<file path="config.mk">
export PLATFORM = asap7
export DESIGN_NAME = hc_counter_mod
export DESIGN_NICKNAME = d
export VERILOG_FILES = /design/src/rtl/hc_logic_pkg.sv /design/src/rtl/hc_term_detect.sv /design/src/rtl/hc_counter_mod.sv
export SDC_FILE = /design/constraint.sdc
export NUM_CORES = 1
export LEC_CHECK = 0
export BUFFER_PORTS_ARGS = -buffer_cell BUFx2_ASAP7_75t_R
export CAP_MARGIN = 20
export CORE_AREA = 2 2 6.1 6.3
export CORNER = TC
export CTS_CLUSTER_SIZE = 28
export DETAILED_ROUTE_END_ITERATION = 12
export DIE_AREA = 0 0 8.1 8.3
export SLEW_MARGIN = 20
export SYNTH_ARGS = -nofsm -noshare
export SYNTH_HDL_FRONTEND = slang
export SYNTH_SLANG_ARGS = --single-unit
</file>
<file path="constraint.sdc">
# times in ps, capacitances in fF
create_clock -name CP -period 330 [get_ports CP]
set_input_delay 66 -clock CP [delete_from_list [all_inputs] [get_ports CP]]
set_output_delay 66 -clock CP [all_outputs]
set_load 10 [all_outputs]
</file>
<file path="src/rtl/hc_logic_pkg.sv">
// Shared definitions for the hc_ '16x-family counter blocks.
// Direction encoding and the load clamp live here so sibling blocks stay consistent.
package hc_logic_pkg;

    localparam logic HC_UP   = 1'b1;
    localparam logic HC_DOWN = 1'b0;

    // Loaded data never leaves 0..modulus-1; out-of-range values pin to the top count.
    function automatic logic [63:0] hc_clamp(input logic [63:0] value, input logic [63:0] modulus);
        return (value >= modulus) ? (modulus - 64'd1) : value;
    endfunction

endpackage

</file>
<file path="src/rtl/hc_term_detect.sv">
// Terminal-state decode for a modulo-MODULUS counter.
// Shared by the combinational TC output and the registered wrap pulse.
module hc_term_detect #(
    parameter int unsigned      WIDTH   = 4,
    parameter longint unsigned  MODULUS = 16
) (
    input  logic [WIDTH-1:0] q,
    output logic             at_max,
    output logic             at_zero
);

    localparam logic [WIDTH-1:0] MAX_VAL = WIDTH'(MODULUS - 64'd1);

    assign at_max  = (q == MAX_VAL);
    assign at_zero = (q == '0);

endmodule

</file>
<file path="src/rtl/hc_counter_mod.sv">
// Parametrised up/down modulo-N counter with '161-style CEP/CET/PEN pins,
// synchronous clear, clamped parallel load, cascadable TC and registered wrap pulse RC.
module hc_counter_mod
    import hc_logic_pkg::*;
#(
    parameter int unsigned      WIDTH   = 4,
    parameter longint unsigned  MODULUS = 16
) (
    input  logic             CP,
    input  logic             MR,
    input  logic             SRN,
    input  logic             PEN,
    input  logic             CEP,
    input  logic             CET,
    input  logic             UD,
    input  logic [WIDTH-1:0] Dn,
    output logic [WIDTH-1:0] Qn,
    output logic             TC,
    output logic             RC
);

    localparam logic [WIDTH-1:0] MAX_VAL = WIDTH'(MODULUS - 64'd1);
    localparam logic [WIDTH-1:0] ONE     = WIDTH'(1);

    if ((WIDTH < 2) || (WIDTH > 32) || (MODULUS < 2) || (MODULUS > (64'd1 << WIDTH))) begin : g_bad_params
        $error("hc_counter_mod: illegal WIDTH/MODULUS combination");
    end

    logic [WIDTH-1:0] qn_q, qn_d;
    logic             rc_q, rc_d;
    logic             at_max, at_zero;
    logic [WIDTH-1:0] load_val;

    hc_term_detect #(
        .WIDTH   (WIDTH),
        .MODULUS (MODULUS)
    ) u_term_detect (
        .q       (qn_q),
        .at_max  (at_max),
        .at_zero (at_zero)
    );

    assign load_val = WIDTH'(hc_clamp(64'(Dn), 64'(MODULUS)));

    always_comb begin
        // NOTE: every output gets a default first so no path can infer a latch.
        qn_d = qn_q;
        rc_d = 1'b0;
        if (!SRN) begin
            qn_d = '0;
        end else if (!PEN) begin
            qn_d = load_val;
        end else if (CEP && CET) begin
            if (UD == HC_UP) begin
                if (at_max) begin
                    qn_d = '0;
                    rc_d = 1'b1;
                end else begin
                    qn_d = qn_q + ONE;
                end
            end else begin
                if (at_zero) begin
                    qn_d = MAX_VAL;
                    rc_d = 1'b1;
                end else begin
                    qn_d = qn_q - ONE;
                end
            end
        end
    end

    // NOTE: state flops use non-blocking assignments so all registers update together.
    always_ff @(posedge CP or posedge MR) begin
        if (MR) begin
            qn_q <= '0;
            rc_q <= 1'b0;
        end else begin
            qn_q <= qn_d;
            rc_q <= rc_d;
        end
    end

    // TC ignores CEP/PEN/SRN so a cascade stays valid while stages are loading.
    assign TC = CET & (((UD == HC_UP) & at_max) | ((UD == HC_DOWN) & at_zero));
    assign Qn = qn_q;
    assign RC = rc_q;

endmodule

</file>
Word level (Yosys, flattened, before mapping)

Index checks and enable logic that the tools add are counted.

Add/sub/neg operators: 2
Eq/ne operators: 2
Reductions and logical operators: 2
Mux-type cells: 12
Bitwise logic cells: 5

Operators by type and width:

| operator                                                           | number |
|---|---|
| 4-bit two-way mux                                                  | 6 |
| 1-bit two-way mux                                                  | 6 |
| 4-bit by 1-bit adder with 4-bit output, second input constant      | 1 |
| 4-bit equality test, second input constant                         | 1 |
| 4-bit logical NOT                                                  | 1 |
| 4-bit by 1-bit subtractor with 4-bit output, second input constant | 1 |
| 1-bit bitwise AND                                                  | 3 |
| 3-bit by 2-bit != test with 1-bit output, second input constant    | 1 |
| 1-bit logical AND                                                  | 1 |
| 1-bit NOT                                                          | 1 |
| 1-bit bitwise OR                                                   | 1 |

Bits of input ports: 11
Bits in registers: 5
Output and inout bits: 6
Logic and storage cells: 25

Longest topological paths before layout

Word-level depth: 6
Mapped depth: 4

By module

Synthesis repeated with hierarchy kept, for this count alone.

Cell total of the unflattened synthesis: 57
Area total of the unflattened synthesis: 6.678 µm²

By module, submodules not included:

| module         | area each (µm²) | cells an instance | sequential area each (µm²) | times used |
|---|---|---|---|---|
| hc_counter_mod | 6.401           | 54                | 1.895                      | 1 |
| hc_term_detect | 0.277           | 3                 | 0.000                      | 1 |

Worst setup path before layout

OpenSTA, ideal clock, no wires.

Kind: reg2out
Start point: reg qn_q[1] (netlist: Qn[1])
End point: out TC
Stages on the path, launching flop included: 5
Slack: 55.0 ps
Buffers on the path: 0
Arrival time: 209.0 ps
Required time: 264.0 ps
Cells stage by stage: DFFASRHQNx1 INVx4 OR3x1 OAI21x1 AND2x2

Word-level cells in the longest chain between the ends: 4
Elaborated cells on any way between the ends: 6
Those cells by class: 1 x eq/ne; 4 x bitwise; 1 x reduce/logical

RTL lines:

| item                                                     | line                                       | RTL |
|---|---|---|
| start: declaration                                       | hc_counter_mod.sv:29                       | `logic [WIDTH-1:0] qn_q, qn_d;` |
| start signal: assignment                                 | hc_counter_mod.sv:78                       | `qn_q <= qn_d;` |
| 4-bit equality test or 4-bit logical NOT (tied branches) | hc_term_detect.sv:14, hc_term_detect.sv:15 |  |
| 1-bit bitwise AND                                        | hc_counter_mod.sv:84                       | `assign TC = CET & (((UD == HC_UP) & at_max) \| ((UD == HC_DOWN) & at_zero));` |
| 1-bit bitwise OR (*)                                     | hc_counter_mod.sv:84                       |  |
| 1-bit bitwise AND (*)                                    | hc_counter_mod.sv:84                       |  |
| end: declaration                                         | hc_counter_mod.sv:18                       | `output logic TC,` |

Mark *: on every way between the ends. The rest lies on a longest branch, timed or not.

Final worst setup path

Ends and elaborated chain as after synthesis.

==> out/qor.yml <==
timing:
  setup_viol: 0
  whs_ps: 36.1
  relSlewSlack_pct: 77.6
  finalCritPeriodShare_pct: 98.2
  finalHoldViolCount: 0
  finalSetupTns_ps: 0
  finalMaxSlewViolations: 0
  worst_slew_pin_slew_ps: 71.7
  clock.fmax_mhz: 3090
  finClkSkew_ps: 1.46
  rsz0062_at_grt: "false"
  post-route-min-period_ps: 324
floorplan:
  rows: 15
  core_area_sq_um: 16.2
  start_util_pct: 37.7
  die_y_um: 8.30
  die_area_sq_um: 67.2
  die_x_um: 8.10
  ios: 17
drt:
  antenna_left: 0
  m4WireLength_um: 11
  routed_via_density: 5.28
  dr_wl_m3_um: 66
  wirelength_um: 143
  post_drt_wl_per_cell_um: 1.39
  m2_length_um: 51
  drtIter0Drc: 17
  drt_pass1_iterations: 2
  post-route-drc-count: 0
  via_count: 544
cts:
  postCtsHoldBufs: 0
  htree_levels: 1
  tritoncts: "done"
  cts_buffer_depth: 2
  clkTransAtPathRegs_ps: 12
  cts-root-buf: "BUFx2"
  cts_buffers: 3
  cts_sinks: 5
  ctsResizeCount: 0
  clock_latency_ps: 35
  cts_setup_buffers: 0
worst_setup_path:
  reg2reg_depth: 3
  timing.critical_path.slowest_stage_cell: "DFFASRHQNx1"
  critPathBufInv: 1
  r2r-start: "Qn[1]"
  start_kind: "flip-flop"
  crit_family: "simple AND/OR/NAND/NOR gates"
  arrival_ps: 258
  end_kind: "output port"
  crit_path_max_fanout: 6
  required_ps: 264
  path_cells: "OR5x2, OAI21x1, AND2x2, BUFx2"
  critical_path_depth: 4
  r2r_slack_ps: 116
  path_class: "reg2out"
  cpPeakStageDelay_ps: 85
  rr_endpoint: "RC"
finish:
  filler_cell_count: 109
  layout.cells.non_filler: 103
  fin_util_pct: 53.8
  num_antenna_cells: 0
  drive_above_1_share_pct: 50.7
  fin_nets: 85
  syn_to_final_growth_pct: 42.5
global_route:
  grt_pass1_vias: 496
  grt_start_max_net_pins: 10
  grt_pass1_wl_um: 231
  grt_overflow: 0
  grt.total_usage_pct: 2.76
yosys:
  synth_cells: 48
  yosysWarnings: 1
  netlist_area_sq_um: 6.11
  syn_avg_cell_area_sq_um: 0.127
  async_flop_share_pct: 100
  synth_area_leaders: "DFFASRHQNx1, AND2x2, OR3x1"
  ys_ff_latch: 5
  ys_types: 22
  yosys.area.top_type_share_pct: 31.0
  ys_seq_area_share_pct: 31.0
  synth_top_cell_by_area: "DFFASRHQNx1"
  ys.flop_type: "DFFASRHQNx1"
placed_design:
  numPortBuffers: 16
  hpwlAfterDp_um: 125
  place_congestion: 0.504
  place_inst: 99
power_and_ir_drop:
  power_density_nw_per_um2: 6960
  p_leak_nw: 6.19
  total_power_uw: 60.6
  max-vdd-ir-drop_mv: 1.30
min_path:
  hold_path_class: "in2async"
run:
  cap_viol_max_count: 0
run_status:
  outcome: "finished, final reports clean"
-- metal layers --
layer  GRT usage [%]  vias to the layer above  part of all wire, %
M1                 -                      211                    -
M2              5.30                      294                   36
M3              4.69                       26                   46
M4              1.14                       13                  7.7
M5              2.61                        0                  9.8
M6                 0                        0                    0
M7                 0                        -                    0
-- cell usage after synthesis, types with 2 or more instances --
library cell  n
AND2x2        5
AND3x1        2
AND4x1        4
AO32x1        2
DFFASRHQNx1   5
INVx1         5
NAND2x1       3
NOR3x1        2
OA21x2        2
OR3x1         5
XNOR2x2       2
-- worst reg2reg max path, stage by stage (launching register included) --
cell and delay [ps]:
DFFASRHQNx1 85, OR5x2 66, OAI21x1 12, AND4x1 32
-- worst max-delay path by stage --
stage | slack [ps] | from | to
finish | 6 | Qn[1] | TC
global route | 0.2 | Qn[1] | TC
CTS | 5 | Qn[1] | TC
detailed placement | 35 | UD | TC
global placement | 36 | UD | TC
floorplan | 55 | Qn[1] | TC
-- state kept, by name, summed over array words and instances, names as in the netlist --
signal,flops
Qn,4
RC,1
-- cell families after synthesis --
kind of cell / after synthesis / share of synthesized area (%)
xor gates and xnor gates: 3 / 8.11
and+or+nand+nor: 23 / 37.5
buffers and inverters: 9 / 9.55
DFF: 5 / 31.0
AOI/OAI and AO/OA: 7 / 13.1
other: 1 / 0.716
-- layout make-up --
| cell class | instances | area [sq um] | area share (%) |
|---|---|---|---|
| Tie cell | 5 | 0.219 | 2.51 |
| Timing Repair Buffer | 17 | 1.25 | 14.4 |
| Tap cell | 30 | 0.875 | 10.1 |
| Sequential cell | 5 | 1.90 | 21.8 |
| Clock buffer | 4 | 0.292 | 3.35 |
| Inverter | 9 | 0.583 | 6.70 |
| Multi-Input combinational cell | 33 | 3.59 | 41.2 |
-- report_power, final --
part | switching (mW) | internal, mW
clock network | 0.00692 | 0.0121
logic | 0.0151 | 0.0104
registers | 0.00233 | 0.0138
total | 0.0244 | 0.0362
-- metrics by stage --
stage,instance area [sq um],setup slack (ps)
after floorplan,6.28,55.0
after global placement,8.41,36.1
after detailed placement,8.41,35.4
after CTS,8.70,5.16
after global routing,8.70,0.219
final,8.70,5.99
-- layout by cell type (no fill, tap or decap), types with 3 or more instances in the layout --
cell | netlist | routed
BUFx2 | 0 | 20
DFFASRHQNx1 | 5 | 5
TIEHIx1 | 1 | 5
AND2x2 | 5 | 5
OR3x1 | 5 | 5
INVx1 | 5 | 5
AND4x1 | 4 | 4
NAND2x1 | 3 | 3
(Power assumes the default switching activity.)
